$ cat config.mk
export PLATFORM = ihp-sg13g2
export DESIGN_NAME = side_panel_bars_flat
export DESIGN_NICKNAME = d
export VERILOG_FILES = /design/src/rtl/side_panel_bars_if.sv /design/src/rtl/side_panel_bars.sv /design/src/flat_wrapper.sv
export SDC_FILE = /design/constraint.sdc
export NUM_CORES = 1
export LEC_CHECK = 0
export ABC_AREA = 1
export BUFFER_PORTS_ARGS = -buffer_cell sg13g2_buf_4
export CORE_AREA = 20 20 89 92
export CTS_CLUSTER_DIAMETER = 30
export DETAILED_ROUTE_END_ITERATION = 7
export DIE_AREA = 0 0 109 112
export PLACE_DENSITY = 0.75
export SLEW_MARGIN = 20
export SYNTH_ARGS = -nofsm -noshare
export SYNTH_HDL_FRONTEND = slang
export SYNTH_SLANG_ARGS = --single-unit
$ cat constraint.sdc
create_clock -name clk -period 1.9 [get_ports clk]
set_clock_uncertainty 0.2 [all_clocks]
set_input_delay 0.19 -clock clk [delete_from_list [all_inputs] [get_ports clk]]
set_output_delay 0.19 -clock clk [all_outputs]
set_load 0.05 [all_outputs]
$ cat src/rtl/side_panel_bars_if.sv
// Pixel bus between the raster timing / RGB mux side and the status-panel
// renderer.
//   h, v      : current pixel column and row
//   level     : requested bar count, saturated inside the renderer
//   rgb       : registered pixel colour, one cycle behind (h, v)
//   blinking  : high while a bar-count change is being highlighted
interface side_panel_bars_if #(
  parameter int LW = 4
);
  logic [9:0]    h;
  logic [9:0]    v;
  logic [LW-1:0] level;
  logic [23:0]   rgb;
  logic          blinking;

  // Raster side: drives coordinates and level, consumes colour.
  modport master (output h, v, level, input rgb, blinking);
  // Renderer side.
  modport slave  (input h, v, level, output rgb, blinking);
endinterface

$ cat src/rtl/side_panel_bars.sv
// Status-panel renderer for the right-hand side of a 640x480 display.
// Draws a stack of horizontal indicator bars over the panel background.
// The bar count is latched once per frame, on the (0,0) pixel, so a frame
// never tears. After every change the bars between the old and the new
// count blink for BLINK_FRAMES frames.
// Ports:
//   clk    : pixel clock
//   rst_n  : asynchronous active-low reset
//   bus    : slave side of side_panel_bars_if (h, v, level in; rgb, blinking out)
module side_panel_bars #(
  parameter int          NBARS        = 5,
  parameter int          LW           = 4,
  parameter int          PANEL_X      = 480,
  parameter int          BAR_X_LO     = 540,
  parameter int          BAR_X_HI     = 580,
  parameter int          BAR_Y0       = 455,
  parameter int          BAR_H        = 4,
  parameter int          BAR_PITCH    = 10,
  parameter int          BLINK_PERIOD = 8,
  parameter int          BLINK_FRAMES = 32,
  parameter logic [23:0] COL_BG       = 24'h000000,
  parameter logic [23:0] COL_PANEL    = 24'h880000,
  parameter logic [23:0] COL_BAR      = 24'h99FFFF
) (
  input  logic             clk,
  input  logic             rst_n,
  side_panel_bars_if.slave bus
);

  localparam int CW = 4;                      // holds 0..15 bars
  localparam int FW = $clog2(BLINK_FRAMES);
  localparam int PW = $clog2(BLINK_PERIOD);

  typedef enum logic [0:0] {
    IDLE  = 1'b0,
    BLINK = 1'b1
  } state_t;

  state_t          state_r, state_nxt_s;
  logic [CW-1:0]   shown_r, shown_nxt_s;
  logic [CW-1:0]   prev_r, prev_nxt_s;
  logic [FW-1:0]   frame_cnt_r, frame_cnt_nxt_s;
  logic [CW-1:0]   lvl_s;
  logic            frame_start_s;

  logic            col_hit_s;
  logic            row_hit_s;
  logic            bar_hit_s;
  logic [CW-1:0]   bar_idx_s;
  logic [CW-1:0]   lo_s, hi_s;
  logic [FW-1:0]   phase_cnt_s;
  logic            phase_on_s;
  logic [23:0]     pix_s;

  logic [23:0]     rgb_r;
  logic            blinking_r;

  assign frame_start_s = (bus.h == 10'd0) && (bus.v == 10'd0);

  // Saturate the requested level to the number of drawable bars.
  always_comb begin
    lvl_s = '0;
    if (int'(bus.level) > NBARS) begin
      lvl_s = CW'(NBARS);
    end else begin
      lvl_s = CW'(bus.level);
    end
  end

  // State, latched counts and blink frame counter.
  always_ff @(posedge clk or negedge rst_n) begin
    if (!rst_n) begin
      state_r     <= IDLE;
      shown_r     <= '0;
      prev_r      <= '0;
      frame_cnt_r <= '0;
    end else begin
      state_r     <= state_nxt_s;
      shown_r     <= shown_nxt_s;
      prev_r      <= prev_nxt_s;
      frame_cnt_r <= frame_cnt_nxt_s;
    end
  end

  // Next-state logic; everything only moves on a frame start.
  always_comb begin
    state_nxt_s     = state_r;
    shown_nxt_s     = shown_r;
    prev_nxt_s      = prev_r;
    frame_cnt_nxt_s = frame_cnt_r;
    case (state_r)
      IDLE: begin
        if (frame_start_s && (lvl_s != shown_r)) begin
          prev_nxt_s      = shown_r;
          shown_nxt_s     = lvl_s;
          frame_cnt_nxt_s = '0;
          state_nxt_s     = BLINK;
        end else begin
          state_nxt_s = IDLE;
        end
      end
      BLINK: begin
        if (!frame_start_s) begin
          state_nxt_s = BLINK;
        end else if (lvl_s != shown_r) begin
          // A new change during a blink restarts it from the current count.
          prev_nxt_s      = shown_r;
          shown_nxt_s     = lvl_s;
          frame_cnt_nxt_s = '0;
          state_nxt_s     = BLINK;
        end else if (frame_cnt_r == FW'(BLINK_FRAMES - 1)) begin
          prev_nxt_s  = shown_r;
          state_nxt_s = IDLE;
        end else begin
          frame_cnt_nxt_s = frame_cnt_r + FW'(1);
        end
      end
      default: begin
        state_nxt_s = IDLE;
      end
    endcase
  end

  // Find which bar rectangle (if any) the current row falls in. Row bounds
  // are evaluated as 11-bit signed values so bars stacked above row 0 go
  // negative instead of wrapping, and simply never match.
  always_comb begin
    col_hit_s = (bus.h > 10'(BAR_X_LO)) && (bus.h < 10'(BAR_X_HI));
    row_hit_s = 1'b0;
    bar_hit_s = 1'b0;
    bar_idx_s = '0;
    for (int k = 0; k < NBARS; k++) begin
      row_hit_s = ($signed({1'b0, bus.v}) >  $signed(11'(BAR_Y0 - k * BAR_PITCH))) &&
                  ($signed({1'b0, bus.v}) <= $signed(11'(BAR_Y0 - k * BAR_PITCH + BAR_H)));
      bar_idx_s = (row_hit_s && !bar_hit_s) ? CW'(k) : bar_idx_s;
      bar_hit_s = bar_hit_s | row_hit_s;
    end
  end

  // Pixel colour. Bars between the old and new count blink, whether they
  // were gained or lost; the phase flips every BLINK_PERIOD frames.
  always_comb begin
    lo_s        = (prev_r < shown_r) ? prev_r : shown_r;
    hi_s        = (prev_r < shown_r) ? shown_r : prev_r;
    phase_cnt_s = frame_cnt_r >> PW;
    phase_on_s  = ~phase_cnt_s[0];
    pix_s       = COL_BG;
    if (bus.h <= 10'(PANEL_X)) begin
      pix_s = COL_BG;
    end else if (col_hit_s && bar_hit_s) begin
      case (state_r)
        IDLE: begin
          pix_s = (bar_idx_s < shown_r) ? COL_BAR : COL_PANEL;
        end
        BLINK: begin
          if (bar_idx_s < lo_s) begin
            pix_s = COL_BAR;
          end else if (bar_idx_s < hi_s) begin
            pix_s = phase_on_s ? COL_BAR : COL_PANEL;
          end else begin
            pix_s = COL_PANEL;
          end
        end
        default: begin
          pix_s = COL_PANEL;
        end
      endcase
    end else begin
      pix_s = COL_PANEL;
    end
  end

  // Output registers; blinking follows the state register exactly.
  always_ff @(posedge clk or negedge rst_n) begin
    if (!rst_n) begin
      rgb_r      <= 24'h000000;
      blinking_r <= 1'b0;
    end else begin
      rgb_r      <= pix_s;
      blinking_r <= (state_nxt_s == BLINK);
    end
  end

  assign bus.rgb      = rgb_r;
  assign bus.blinking = blinking_r;

endmodule

$ cat src/flat_wrapper.sv
// flat-port wrapper written by rule: the top's interface ports become plain ports
module side_panel_bars_flat 
#(
  parameter int          NBARS        = 5,
  parameter int          LW           = 4,
  parameter int          PANEL_X      = 480,
  parameter int          BAR_X_LO     = 540,
  parameter int          BAR_X_HI     = 580,
  parameter int          BAR_Y0       = 455,
  parameter int          BAR_H        = 4,
  parameter int          BAR_PITCH    = 10,
  parameter int          BLINK_PERIOD = 8,
  parameter int          BLINK_FRAMES = 32,
  parameter logic [23:0] COL_BG       = 24'h000000,
  parameter logic [23:0] COL_PANEL    = 24'h880000,
  parameter logic [23:0] COL_BAR      = 24'h99FFFF
)
  (clk, rst_n, bus_h, bus_v, bus_level, bus_rgb, bus_blinking);
  side_panel_bars_if #(.LW(LW)) bus_i ();
  input  logic clk;
  input  logic rst_n;
  input wire logic [$bits(bus_i.h)-1:0] bus_h;
  input wire logic [$bits(bus_i.v)-1:0] bus_v;
  input wire logic [$bits(bus_i.level)-1:0] bus_level;
  output wire logic [$bits(bus_i.rgb)-1:0] bus_rgb;
  output wire logic [$bits(bus_i.blinking)-1:0] bus_blinking;
  assign bus_i.h = bus_h;
  assign bus_i.v = bus_v;
  assign bus_i.level = bus_level;
  assign bus_rgb = bus_i.rgb;
  assign bus_blinking = bus_i.blinking;
  side_panel_bars #(.NBARS(NBARS), .LW(LW), .PANEL_X(PANEL_X), .BAR_X_LO(BAR_X_LO), .BAR_X_HI(BAR_X_HI), .BAR_Y0(BAR_Y0), .BAR_H(BAR_H), .BAR_PITCH(BAR_PITCH), .BLINK_PERIOD(BLINK_PERIOD), .BLINK_FRAMES(BLINK_FRAMES), .COL_BG(COL_BG), .COL_PANEL(COL_PANEL), .COL_BAR(COL_BAR)) u_core (.clk(clk), .rst_n(rst_n), .bus(bus_i));
endmodule
Word-level counts from Yosys, hierarchy flattened
Index checks and enable logic that the tools add are counted.

Register bits: 38. Input port bits: 26. Logic and storage cells: 91.

$add $sub $neg: 1. $lt $le $gt $ge: 18. Equal/unequal tests: 7. Muxes and demuxes: 33. Bitwise logic cells: 5. Reduce and logical (&&, ||, !) cells: 22.

Operators by type and width (number): $mux W24 (4); $le A10 B9 Y1 const B (6); $mux W4 (13); $gt A10 B9 Y1 const B (5); $pmux W24 S2 (1); $mux W21 (2); $logic_not A10 Y1 (2); $mux W5 (4); $lt A4 B4 Y1 (4); $pmux W4 S2 (2); $logic_and A1 B1 Y1 (13); $gt A10 B10 Y1 const B (1); $lt A10 B10 Y1 const B (1); $pmux W5 S2 (1); $reduce_and A3 Y1 (3); $ne A3 B3 Y1 const B (2); $add A5 B1 Y5 const B (1); $eq A5 B5 Y1 const B (1); $mux W1 (5); $gt A4 B3 Y1 const B (1); $logic_not A1 Y1 (4); $ne A2 B2 Y1 const B (2); $ne A4 B4 Y1 (1); $or A1 B1 Y1 (4); other kinds (3) (3).

Logic depth before layout (Yosys ltp)
Gate-level depths: netlist of the first run.

Depth in word-level cells: 14. Mapped depth: 15. Depth with buffers taken out: 15.

Worst setup path after synthesis of the first run
Ideal clock, no wire load.

Path type: input-to-reg. Start: input port bus_v[9]. End: register u_core.rgb_r[20] (netlist: u_core.bus.rgb[20]). Arrival: 1.010 ns. Data required time: 1.581 ns. Path slack: 0.571 ns. Cell stages on the path: 15. Buffers on the path: 0. Cell sequence: inv_4 nor2b_2 nand3_1 nand2_1 nor2b_1 nor2b_2 nand2_2 nand2_2 nand2_1 nand2_1 nand2_1 nand2_1 nand2_2 nand2_2 nor2_2.

Longest elaborated chain between the ends: 14. Elaborated cells on any way between the ends: 41. Those cells by class: order compare: 13; mux: 10; bitwise: 4; reduce/logical: 14.

Ends and longest elaborated chain: start, declared (line flat_wrapper.sv:23) `input wire logic [$bits(bus_i.v)-1:0] bus_v;`; $gt A10 B9 Y1 or $le A10 B9 Y1 (tied branches) (line side_panel_bars.sv:133, side_panel_bars.sv:134); $logic_and A1 B1 Y1 (line side_panel_bars.sv:133) `row_hit_s = ($signed({1'b0, bus.v}) > $signed(11'(BAR_Y0 - k * BAR_PITCH))) &&`; $logic_not A1 Y1 or $or A1 B1 Y1 (tied branches) (line side_panel_bars.sv:135, side_panel_bars.sv:136); $logic_and A1 B1 Y1, or another cell as far along (line side_panel_bars.sv:135) `bar_idx_s = (row_hit_s && !bar_hit_s) ? CW'(k) : bar_idx_s;`; $mux W1, or another cell as far along (line side_panel_bars.sv:135); $mux W4, or another cell as far along (line side_panel_bars.sv:135); $mux W4 or $logic_and A1 B1 Y1 (tied branches) (line side_panel_bars.sv:135); $mux W4 (line side_panel_bars.sv:135); $lt A4 B4 Y1 (line side_panel_bars.sv:158) `end else if (bar_idx_s < hi_s) begin`; $mux W24 (line side_panel_bars.sv:158); $mux W24 (line side_panel_bars.sv:156) `if (bar_idx_s < lo_s) begin`; $pmux W24 S2 (line side_panel_bars.sv:151) `case (state_r)`; $mux W24 (*) (line side_panel_bars.sv:150) `end else if (col_hit_s && bar_hit_s) begin`; $mux W24 (*) (line side_panel_bars.sv:148) `if (bus.h <= 10'(PANEL_X)) begin`; end signal, assigned (line side_panel_bars.sv:179) `rgb_r <= pix_s;`; end, declared (line side_panel_bars.sv:55) `logic [23:0] rgb_r;`.

Every way passes the cells marked *; elsewhere a longest branch is shown, timed or not. A chain may end at the register's enable or synchronous reset.

Final worst setup path of the first run
Start: input port bus_h[9]. End: register u_core.prev_r[1].

Longest elaborated chain between the ends: 5. Elaborated cells on any way between the ends: 6. Those cells by class: eq/ne: 2; reduce/logical: 4.

Ends and longest elaborated chain: start, declared (line flat_wrapper.sv:22) `input wire logic [$bits(bus_i.h)-1:0] bus_h;`; $logic_not A10 Y1 (*) (line side_panel_bars.sv:58) `assign frame_start_s = (bus.h == 10'd0) && (bus.v == 10'd0);`; $logic_and A1 B1 Y1 (*) (line side_panel_bars.sv:58); $logic_and A1 B1 Y1 (line side_panel_bars.sv:93) `if (frame_start_s && (lvl_s != shown_r)) begin`; $ne A2 B1 Y1 (no line); $reduce_and A3 Y1 (no line) (*); end signal, assigned (line side_panel_bars.sv:80) `prev_r <= prev_nxt_s;`; end, declared (line side_panel_bars.sv:41) `logic [CW-1:0] prev_r, prev_nxt_s;`.

Marked as above.

==> summary.md, run 1 <==
| Metric | Value |
|---|---|
| Largest family of logic cells by synthesized area | simple AND/OR/NAND/NOR gates |
| Grt Metal2 use | 14.9% |
| DIE AREA | 12,200 sq um |
| Metal4 Track Usage GR | 0% |
| Initial DRC Count | 62 |
| Fin. max-slew vios | 0 |
| Ys Warns | 1 |
| Relative slew slack | 87.9% |
| First-pass GRT wire length | 8.40 mm |
| Mux contribution to synthesized area | 0% |
| Initial core utilization | 49.3% |
| TAP cells | 0 |
| Hold WC Path Type | primary input to asynchronous set/reset pin |
| DR vias/cell | 5.47 |
| Dpl cell area | 2850 sq um |
| Vias in the first global route | 1,403 |
| Status | completed |
| Pre-CTS setup slack | 0.316 ns |
| Die Y | 112 microns |
| Htree depth | 1 |
| Compound-gate portion of the synthesized area | 12.2% |
| Pre-antenna DRT Iters | 4 |
| Total GRT Usage | 5.98% |
| Clock buffer count from CTS | 3 |
| Root buffer cell | buf_2 |
| Post_cts resized | 0 |
| Final core occ | 62.0% |
| Post-Syn Area | 2300 sq um |
| Max-fanout violation count | 0 |
| Clk slew on worst S/H paths | 0.08 ns |
| CP max stage delay | 0.36 ns |
| Grt total ovfl | 0 |
| PD cells | 197 nW/um^2 |
| GPL Wtd Cong | 0.589 |
| IO Port Bufs | 46 |
| CP delay by family, top | simple AND/OR/NAND/NOR gates |
| Sink Count | 14 |
| Kind of critical path | primary input to register |
| Setup WS post-layout | 0.277 ns |
| Crit path buf inv count | 2 |
| Fin. Hold Viols | 0 |
| Final WL | 4.98 mm |
| Max Fclk | 0.616 GHz |
| Sequential area share after synthesis | 29.8% |
| Stages on the worst setup path | 9 |
| Initial antenna violation count | 0 |
| # setup viols final | 0 |
| Avg Synthesized Cell Area | 11.0 sq um |
| Routed via count | 1,335 |
| GRT Max-Usage Layer | Metal2 |
| Worst Path Required | 1.74 ns |
| WP data arrival | 1.47 ns |
| Core area | 4670 sq um |
| Die Span X | 109 microns |
| Cells after synthesis | 210 |
| CTS tree | built |
| Share of cells above drive strength 1 | 27.0% |
| Final min period | 1.62 ns |
| Clk Latency, worst-skew pair | 0.17 ns |
| DRC violations left | 0 |
| Worst R2R Path Depth | 12 |
| Max IR drop VDD | 0.00196 V |
| R2r setup slk | 0.36 ns |
| Most common cell on crit path | o21ai_1 |
| Worst path slowest cell | dlygate4sd3_1 |
| Fin crit share | 85.4% |
| Setup TNS | 0 ns |
| Drt wl/cell | 20.4 microns |
| # diodes | 0 |
| Top FF cell, synth | dfrbpq_1 |
| Metal3 usage | 9.73% |
| Clk buf depth | 2 |
| Max cap viols | 0 |
| Antenna viol nets, final | 0 |
| Worst Setup End Kind | register |
| Std cell rows | 18 |
| Worst Max-Slew Pin Slew | 0.303 ns |
| DP Cell Count | 240 |
| Leakage | 127 nW |
| RSZ-0062 raised after global routing | false |
| Xor and xnor area share after synthesis | 1.89% |
| Post-Layout Cell Count | 244 |
| Critical-path maximum fanout | 6 |
| Number of fillers in the final layout | 273 |
| # IOs | 51 |
| Largest net degree at the start of global routing | 9 |
| Startpoint types | primary input |
| Syn-to-layout area delta | 25.9% |
| Final instance area | 2900 sq um |
| HPWL Detailed | 4.25 mm |
| Flops & latches, synth | 14 |
| Simple-Gate Fraction of Synth Area | 42.7% |
| Library cells used by synthesis | 25 |
| # nets final | 272 |
| CP Cell Sequence | dlygate4sd3_1 > buf_4 > nor3_1 > and3_1 > and2_2 > nand2_2 > o21ai_1 > nand2_1 > o21ai_1 |
worst register-to-register path, stage delays in order (launching register included):
cell	delay [ns]
dfrbpq_1	0.28
inv_1	0.14
a22oi_1	0.10
nand2_1	0.10
nand2_1	0.12
nand2_1	0.07
o21ai_1	0.07
nand3_1	0.11
nand2_1	0.06
nand2_1	0.06
nand2_1	0.04
a21oi_1	0.04
nor2_2	0.06
layer usage:
metal / wire length [microns] / part of all wire, % / up-vias
Metal1: - / - / 732
Metal2: 2580 / 52 / 585
Metal3: 2340 / 47 / 18
Metal4: 58 / 1.2 / 0
Metal5: 0 / 0 / -
report_power, final:
group / total, mW / switching [mW] / internal [mW]
sequential: 0.377 / 0.000742 / 0.376
combinational: 0.103 / 0.0559 / 0.0466
clock: 0.0895 / 0.0576 / 0.0319
total: 0.569 / 0.114 / 0.455
cell usage in the layout (no fill, tap or decap):
| cell | n |
|---|---|
| a21o_1 | 1 |
| a21oi_1 | 9 |
| a22oi_1 | 3 |
| and2_2 | 1 |
| and3_1 | 1 |
| buf_1 | 3 |
| buf_2 | 3 |
| buf_4 | 46 |
| dfrbpq_1 | 14 |
| dlygate4sd3_1 | 1 |
| inv_1 | 21 |
| inv_2 | 2 |
| inv_4 | 1 |
| nand2_1 | 37 |
| nand2_2 | 10 |
| nand2b_1 | 5 |
| nand3_1 | 15 |
| nand3b_1 | 2 |
| nand4_1 | 3 |
| nor2_1 | 26 |
| nor2_2 | 1 |
| nor2b_1 | 5 |
| nor2b_2 | 2 |
| nor3_1 | 7 |
| o21ai_1 | 17 |
| or2_1 | 1 |
| tielo | 4 |
| xnor2_1 | 3 |
worst paths after layout:
check | startpoint | end
max | bus_h[9] | u_core.prev_r[1]
min | rst_n | u_core.bus.rgb[19]
max reg2reg | u_core.shown_r[2] | u_core.bus.rgb[20]
min reg2reg | u_core.frame_cnt_r[2] | u_core.frame_cnt_r[2]
max in group asynchronous | rst_n | u_core.shown_r[2]
min in group clk | bus_h[6] | u_core.bus.rgb[19]
cells in the mapped netlist, types with 2 or more instances:
cell type	instances	area [sq um]
nand2_1	37	269
a22oi_1	3	32.5
inv_1	21	114
dfrbpq_1	14	686
nand4_1	3	32.7
nor2b_1	5	45.4
nor2b_2	2	25.4
nand2_2	10	109
buf_1	22	160
nor3_1	7	63.5
o21ai_1	17	154
nor2_1	26	189
a21oi_1	9	81.6
nand3_1	15	136
inv_2	2	14.5
nand2b_1	5	45.4
xnor2_1	3	43.5
nand3b_1	2	25.4
flip-flops by register name (all words and copies together) (netlist names):
| register | cells |
|---|---|
| u_core.state_r | 1 |
| u_core.frame_cnt_r | 5 |
| u_core.shown_r | 3 |
| u_core.prev_r | 3 |
| u_core.bus.rgb | 2 |
kinds of logic after synthesis:
logic type             Yosys count
XOR/XNOR                         3
AND/OR/NAND/NOR                116
AO/OA/AOI/OAI                   30
other                            1
buffers and inverters           46
flip-flops                      14
area by class of cell:
type | instances | area, sq um | area share, %
multi-input cells | 149 | 1310 | 45.2
repair buffers | 50 | 706 | 24.4
flip-flops and latches | 14 | 686 | 23.7
inverters | 24 | 140 | 4.82
tie cells | 4 | 29.0 | 1.00
clock buffers | 3 | 27.2 | 0.940
repair_timing:
item	4_1_cts	5_1_grt
hold buffers	1	0
endpoints found under the setup margin	0	0
setup buffers	0	0
hold endpoints to repair	1	0
metrics by stage:
| step | power, mW | hold WS (ns) |
|---|---|---|
| after global routing | 0.589 | 0.00182 |
| after floorplan | 0.438 | 0.0716 |
| after global placement | 0.486 | 0.0896 |
| final | 0.569 | 0.0177 |
| after detailed placement | 0.486 | 0.0907 |
| after CTS | 0.571 | 0.0125 |
Power figures use the tool's default switching activity.
==> run 2: changes to the inputs <==
Settings changed: SETUP_SLACK_MARGIN set to 0.5.
==> run 2 against run 1 <==
Net effect:
- routed wire length grew 5.7%
- worst hold slack lost 0.0020 ns
- fmax grew 19%
- global-route usage is the same
- combinational power grew 7%
- setup slack gained 0.26 ns
- core utilization grew 4.9 points
- sequential power is essentially flat
- critical endpoint is now u_core.bus.rgb[20]
- largest power group unchanged
==> summary.md, run 2 (same netlist as run 1, synthesis figures left out) <==
| Metric | Value |
|---|---|
| DRC violations left | 0 (unchanged) |
| Grt total ovfl | 0 (unchanged) |
| Core area | 4670 sq um (unchanged) |
| Relative slew slack | 91.2% (+3.2 points) |
| # IOs | 51 (unchanged) |
| Final core occ | 66.9% (+4.9 points) |
| Std cell rows | 18 (unchanged) |
| Largest net degree at the start of global routing | 9 (unchanged) |
| Initial DRC Count | 79 (+27%) |
| Clk slew on worst S/H paths | 0.08 ns (about the same) |
| Status | completed |
| R2r setup slk | 0.53 ns (+0.17 ns) |
| Leading cell types in the layout, fill and taps excluded | 46 x buf_4, 30 x nand2_1, 21 x nor2_1, 19 x inv_1 |
| Leakage | 117 nW (-8.3%) |
| Die Y | 112 microns (unchanged) |
| Fin. max-slew vios | 0 (unchanged) |
| GRT Max-Usage Layer | Metal2 |
| Grt Metal2 use | 14.9% (-0.041 points) |
| Final WL | 5.26 mm (+5.7%) |
| Max reg flops | 5 (unchanged) |
| Number of fillers in the final layout | 261 (-4.4%) |
| TAP cells | 0 (unchanged) |
| WHS | 0.0157 ns (-0.00199 ns) |
| Sink Count | 14 (unchanged) |
| Vias in the first global route | 1,395 (-0.57%) |
| Clk buf depth | 2 (unchanged) |
| Max cap viols | 0 (unchanged) |
| Drt wl/cell | 20.2 microns (-0.84%) |
| Clock buffer count from CTS | 3 (unchanged) |
| IO Port Bufs | 46 (unchanged) |
| Final instance area | 3130 sq um (+8.0%) |
| DR vias/cell | 5.37 (-1.8%) |
| Clk Latency, worst-skew pair | 0.18 ns (about the same) |
| Fin crit share | 72.0% (-13 points) |
| Worst Max-Slew Pin Slew | 0.221 ns (-0.0814 ns) |
| WP data arrival | 1.23 ns (-0.24 ns) |
| # nets final | 288 (+5.9%) |
| Pre-antenna DRT Iters | 4 (unchanged) |
| Syn-to-layout area delta | 35.9% |
| Max Fclk | 0.731 GHz (+19%) |
| RSZ-0062 raised after global routing | true |
| Max-fanout violation count | 0 (unchanged) |
| Worst R2R Path Depth | 12 (unchanged) |
| Initial antenna violation count | 0 (unchanged) |
| Metal3 usage | 9.76% (+0.029 points) |
| Total GRT Usage | 5.98% (unchanged) |
| Htree depth | 1 (unchanged) |
| Routed via count | 1,397 (+4.6%) |
| Setup TNS | 0 ns (unchanged) |
| Max IR drop VDD | 0.00231 V (+18%) |
| Root buffer cell | buf_2 |
| Fin. Hold Viols | 0 (unchanged) |
| Worst Setup End Kind | register |
| Antenna viol nets, final | 0 (unchanged) |
| Metal4 Track Usage GR | 0% (unchanged) |
| Largest registers | u_core.frame_cnt_r x5, u_core.prev_r x3, u_core.shown_r x3 |
| CTS tree | built |
| # setup viols final | 0 (unchanged) |
| Kind of critical path | register to register |
| PD cells | 185 nW/um^2 (-5.9%) |
| Setup WS post-layout | 0.532 ns (+0.255 ns) |
| Worst Path Required | 1.77 ns (+0.03 ns) |
| Pre-CTS setup slack | 0.316 ns (unchanged) |
| Share of cells above drive strength 1 | 35.4% (+8.3 points) |
| Startpoint types | register |
| Biggest register | u_core.frame_cnt_r |
| HPWL Detailed | 4.25 mm (unchanged) |
| Initial core utilization | 49.3% (unchanged) |
| DIE AREA | 12,200 sq um (unchanged) |
| GPL Wtd Cong | 0.589 (unchanged) |
| Dpl cell area | 2850 sq um (unchanged) |
| Final min period | 1.37 ns (-0.255 ns) |
| First-pass GRT wire length | 8.38 mm (-0.18%) |
| Critical-path maximum fanout | 6 (unchanged) |
| # diodes | 0 (unchanged) |
| Hold WC Path Type | primary input to asynchronous set/reset pin |
| Most common cell after layout, fill and taps aside | buf_4 |
| Die Span X | 109 microns (unchanged) |
==> run 2: cell types whose count changed in the layout (fill, tap and decap cells not counted), sizes merged <==
cell and delta:
buf +16
==> run 2: path summary, 6_finish.rpt <==
path                                        from               endpoint
max                            u_core.shown_r[1]     u_core.bus.rgb[20]
min                                        rst_n     u_core.bus.rgb[19]
max reg2reg                    u_core.shown_r[1]     u_core.bus.rgb[20]
min reg2reg                u_core.frame_cnt_r[2]  u_core.frame_cnt_r[2]
max in group asynchronous                  rst_n      u_core.shown_r[2]
min in group clk                        bus_h[6]     u_core.bus.rgb[19]
==> run 2: layout make-up <==
| type | instances | area (sq um) | share of cell area [%] |
|---|---|---|---|
| clock buffer | 3 | 27.2 | 0.871 |
| inverter | 24 | 147 | 4.70 |
| multi-input combinational | 149 | 1370 | 43.8 |
| sequential | 14 | 695 | 22.2 |
| tie | 4 | 29.0 | 0.929 |
| timing repair buffer | 66 | 858 | 27.5 |
==> run 2: repair_timing <==
item                                    CTS  global route
endpoints found under the setup margin    8            16
hold buffers                              1             0
setup buffers                             2            14
pin swaps                                 3            13
hold endpoints to repair                  1             0
resized for setup                         7            19
==> run 2: per-layer routing <==
| metal | vias to the layer above | routed length [microns] |
|---|---|---|
| Metal1 | 760 | - |
| Metal2 | 614 | 2770 |
| Metal3 | 23 | 2410 |
| Metal4 | 0 | 79 |
| Metal5 | - | 0 |
==> run 2: critical path, stage by stage, from the launching register on <==
cell	delay, ns
dfrbpq_2	0.25
inv_4	0.06
a22oi_1	0.12
nand2_2	0.09
nand2_2	0.07
nand2_1	0.06
o21ai_1	0.07
nand3_1	0.11
nand2_1	0.06
nand2_1	0.06
nand2_1	0.05
a21oi_2	0.03
nor2_2	0.04
==> run 2: stage by stage <==
stage                     std cells  total power [mW]
after floorplan                 213             0.438
after global placement          240             0.486
after detailed placement        240             0.486
after CTS                       246             0.571
after global routing            260             0.596
final                           260             0.578
==> run 2: power breakdown <==
part | internal [mW] | total [mW] | switching (mW)
Clock | 0.0319 | 0.0907 | 0.0587
Sequential | 0.377 | 0.378 | 0.000725
Combinational | 0.0512 | 0.110 | 0.0585
Total | 0.460 | 0.578 | 0.118
==> run 3: changes to the inputs <==
Settings changed: ABC_AREA 1 to 0, CORE_AREA 20 20 89 92 to 20 20 86 102, DIE_AREA 0 0 109 112 to 0 0 106 122, PLACE_DENSITY 0.75 to 0.73.
Clock period 1.9 ns to 1.2 ns, I/O delays scaled along.
==> run 3 against run 2 <==
Net effect:
- the flow now finishes with violations (hold timing, setup timing)
- core utilization rose by 9.7 points
- register-to-register slack got worse by 0.74 ns
- via count rose by 27%
- power rose by 72%
- largest power group unchanged
- critical path depth fell by 5
- critical endpoint unchanged
- sequential power rose by 61%
==> summary.md, run 3 <==
| Metric | Value |
|---|---|
| Status | finished, violations left |
| Failing checks | hold timing, setup timing |
| Internal power | 0.807 mW (+76%) |
| IO Port Bufs | 46 (unchanged) |
| RSZ-0062 raised after global routing | true |
| Grt total ovfl | 0 (unchanged) |
| # nets final | 331 (+15%) |
| Core area | 4970 sq um (+6.4%) |
| Cells after synthesis | 191 (-9.0%) |
| Sequential area share after synthesis | 29.2% (-0.60 points) |
| Setup WS post-layout | -0.207 ns (-0.739 ns) |
| Fin crit share | 117% (+45 points) |
| Comb pwr share | 18.4% (-0.6 points) |
| Number of fillers in the final layout | 217 (-17%) |
| Pre-CTS setup slack | -0.278 ns (-0.595 ns) |
| Worst R2R Path Depth | 7 (-5) |
| CP max stage delay | 0.21 ns (-0.04 ns) |
| Largest net degree at the start of global routing | 9 (unchanged) |
| Die Span X | 106 microns (-2.8%) |
| Leakage | 108 nW (-7.4%) |
| Max IR drop VDD | 0.00488 V (+110%) |
| Critical-path maximum fanout | 5 (-1) |
| Most common cell after layout, fill and taps aside | buf_1 |
| Antenna viol nets, final | 0 (unchanged) |
| Max Fclk | 0.711 GHz (-2.7%) |
| TAP cells | 0 (unchanged) |
| # diodes | 0 (unchanged) |
| Switching share of power | 18.6% (-1.8 points) |
| GPL Wtd Cong | 0.553 (-6.2%) |
| First-pass GRT wire length | 11.0 mm (+31%) |
| DR vias/cell | 5.83 (+8.4%) |
| Clk pwr share | 20.2% (+4.5 points) |
| Fin. Hold Viols | 9 (+9) |
| Drt wl/cell | 23.5 microns (+16%) |
| Max cap viols | 0 (unchanged) |
| Post-Layout Cell Count | 304 (+17%) |
| Clk slew on worst S/H paths | 0.05 ns (-0.03 ns) |
| Top post-synthesis cells by area | dfrbpq_1 29%, o21ai_1 7.7%, buf_1 6.8% |
| Initial core utilization | 47.2% (-2.0 points) |
| Initial DRC Count | 117 (+48%) |
| Crit path buf inv count | 0 (-1) |
| R2r setup slk | -0.21 ns (-0.74 ns) |
| Total GRT Usage | 7.77% (+1.8 points) |
| Avg Synthesized Cell Area | 12.3 sq um (+12%) |
| Sink Count | 14 (unchanged) |
| CP Cell Sequence | or2_1 > a21o_1 > a221oi_1 > or3_1 > a21oi_1 > a221oi_1 > a221oi_1 |
| Final min period | 1.41 ns (+0.0386 ns) |
| Clk Latency, worst-skew pair | 0.18 ns (about the same) |
| Most common cell on crit path | a221oi_1 |
| Std cell rows | 20 (+2) |
| Routed via count | 1,771 (+27%) |
| Worst r2r dst | u_core.bus.rgb[20] |
| HPWL Detailed | 5.51 mm (+30%) |
| Largest registers | u_core.frame_cnt_r x5, u_core.prev_r x3, u_core.shown_r x3 |
| Fin. max-slew vios | 0 (unchanged) |
| WP data arrival | 1.26 ns (+0.03 ns) |
| Library cells used by synthesis | 33 (+32%) |
| DRC violations left | 0 (unchanged) |
| WHS | -0.0575 ns (-0.0732 ns) |
| CP delay by family, top | compound AO/OA/AOI/OAI gates |
| Vias in the first global route | 1,698 (+22%) |
| Clk buf depth | 2 (unchanged) |
| Biggest register | u_core.frame_cnt_r |
| Pre-antenna DRT Iters | 4 (unchanged) |
| Yosys top cell by area | dfrbpq_1 |
| Max reg flops | 5 (unchanged) |
| PD cells | 260 nW/um^2 (+41%) |
| # setup viols final | 11 (+11) |
| DP Cell Count | 282 (+18%) |
| Final WL | 7.15 mm (+36%) |
| Synth cell count leaders | 22 x buf_1, 20 x o21ai_1, 16 x a21oi_1, 14 x dfrbpq_1, 14 x nor2_1 |
| Flops & latches, synth | 14 (unchanged) |
| Hold WC Path Type | primary input to asynchronous set/reset pin |
| # IOs | 51 (unchanged) |
| Ys Warns | 1 (unchanged) |
| Clock buffer count from CTS | 3 (unchanged) |
| Syn-to-layout area delta | 62.3% |
| Top FF cell, synth | dfrbpq_1 |
| Worst Max-Slew Pin Slew | 0.156 ns (-0.0648 ns) |
| Reg-to-Reg Start | u_core.shown_r[2] |
| Leading cell types in the layout, fill and taps excluded | 70 x buf_1, 43 x buf_4, 20 x o21ai_1, 13 x a21oi_1, 12 x nor2_1 |
| Worst path slowest cell | dfrbpq_2 |
| Sw Pwr | 0.185 mW (+57%) |
| Startpoint types | register |
| Worst Path Required | 1.05 ns (-0.72 ns) |
| Yosys top cell area share | 29.2% (-0.60 points) |
| Post-Syn Area | 2350 sq um (+2.1%) |
| Initial antenna violation count | 0 (unchanged) |
| DIE AREA | 12,900 sq um (+5.9%) |
| Worst Setup End Kind | register |
| Root buffer cell | buf_4 |
| Reg power frac | 61.3% (-4.0 points) |
| Max-fanout violation count | 0 (unchanged) |
| Most frequent cell after synthesis | buf_1 |
| Relative slew slack | 93.8% (+2.6 points) |
| Share of cells above drive strength 1 | 29.9% (-5.5 points) |
| Kind of critical path | register to register |
| Die Y | 122 microns (+8.9%) |
| CTS tree | built |
| Htree depth | 1 (unchanged) |
-- run 3: cell types whose count changed in the layout (fill, tap and decap cells not counted), sizes merged, moves of 7 or more --
cell,previous run,this run
nor2,27,15
inv,24,11
nand2,47,12
or2,1,9
buf,68,134
a21oi,9,16
nand3,15,3
-- run 3: power by group through the flow --
stage,Combinational [mW],Clock [mW],Sequential [mW]
2_1_floorplan,0.0598,0,0.619
3_3_place_gp,0.154,0,0.615
3_5_place_dp,0.159,0,0.615
4_1_cts,0.179,0.203,0.609
5_1_grt,0.194,0.228,0.608
6_report,0.183,0.201,0.609
-- run 3: per-stage QoR --
stage	TNS (ns)	util, %	total power [mW]	area [sq um]
floorplan	-0.182	-	0.679	2460
global placement	-2.59	68.2	0.769	3390
detailed placement	-3.22	68.2	0.774	3390
CTS	-0.720	75.9	0.991	3770
global route	-2.46	76.6	1.03	3810
finish	-1.49	76.6	0.992	3810
-- run 3: how the worst max path moves through the flow --
stage	start	to	slack, ns	cells past startpoint
2_1_floorplan	bus_v[9]	u_core.bus.rgb[20]	-0.11	7
3_3_place_gp	bus_v[5]	u_core.prev_r[1]	-0.22	7
3_5_place_dp	bus_v[5]	u_core.frame_cnt_r[4]	-0.28	9
4_1_cts	u_core.shown_r[0]	u_core.bus.rgb[20]	-0.16	7
5_1_grt	u_core.shown_r[2]	u_core.frame_cnt_r[0]	-0.28	8
6_report	u_core.shown_r[2]	u_core.bus.rgb[20]	-0.21	7
-- run 3: per-layer routing --
metal	global-route usage [%]	up-vias	wire length, microns
Metal1	-	893	-
Metal2	23.5	798	4250
Metal3	8.87	80	2350
Metal4	0.931	0	551
Metal5	0	-	0
-- run 3: cells by family (layout without fill, tap and decap cells) --
family / Yosys count / count (layout) / synth area share (%)
AND/OR/NAND/NOR: 86 / 86 / 35.4
multiplexers: 1 / 1 / 0.773
XOR/XNOR: 2 / 2 / 1.24
flip-flops: 14 / 14 / 29.2
AO/OA/AOI/OAI: 52 / 52 / 22.6
buffers and inverters: 35 / 145 / 10.4
other: 1 / 4 / 0.309
-- run 3: worst reg2reg max path, stage by stage, from the launching register on --
cell	delay, ns
dfrbpq_2	0.21
or2_1	0.11
a21o_1	0.11
a221oi_1	0.17
or3_1	0.12
a21oi_1	0.08
a221oi_1	0.17
a221oi_1	0.10
-- run 3: cell type report --
class | count | area [sq um] | share of cell area [%]
inverter | 11 | 65.3 | 1.71
sequential | 14 | 700 | 18.4
multi-input combinational | 141 | 1480 | 38.9
tie | 4 | 29.0 | 0.762
timing repair buffer | 130 | 1480 | 38.9
clock buffer | 4 | 50.8 | 1.33
-- run 3: what timing repair did --
item                                    4_1_cts  5_1_grt
gates resized for setup                      32        4
cloned                                        0        0
endpoints found under the setup margin       35       35
pin swaps                                     7        4
setup buffers                                16        2
hold endpoints to repair                      9        9
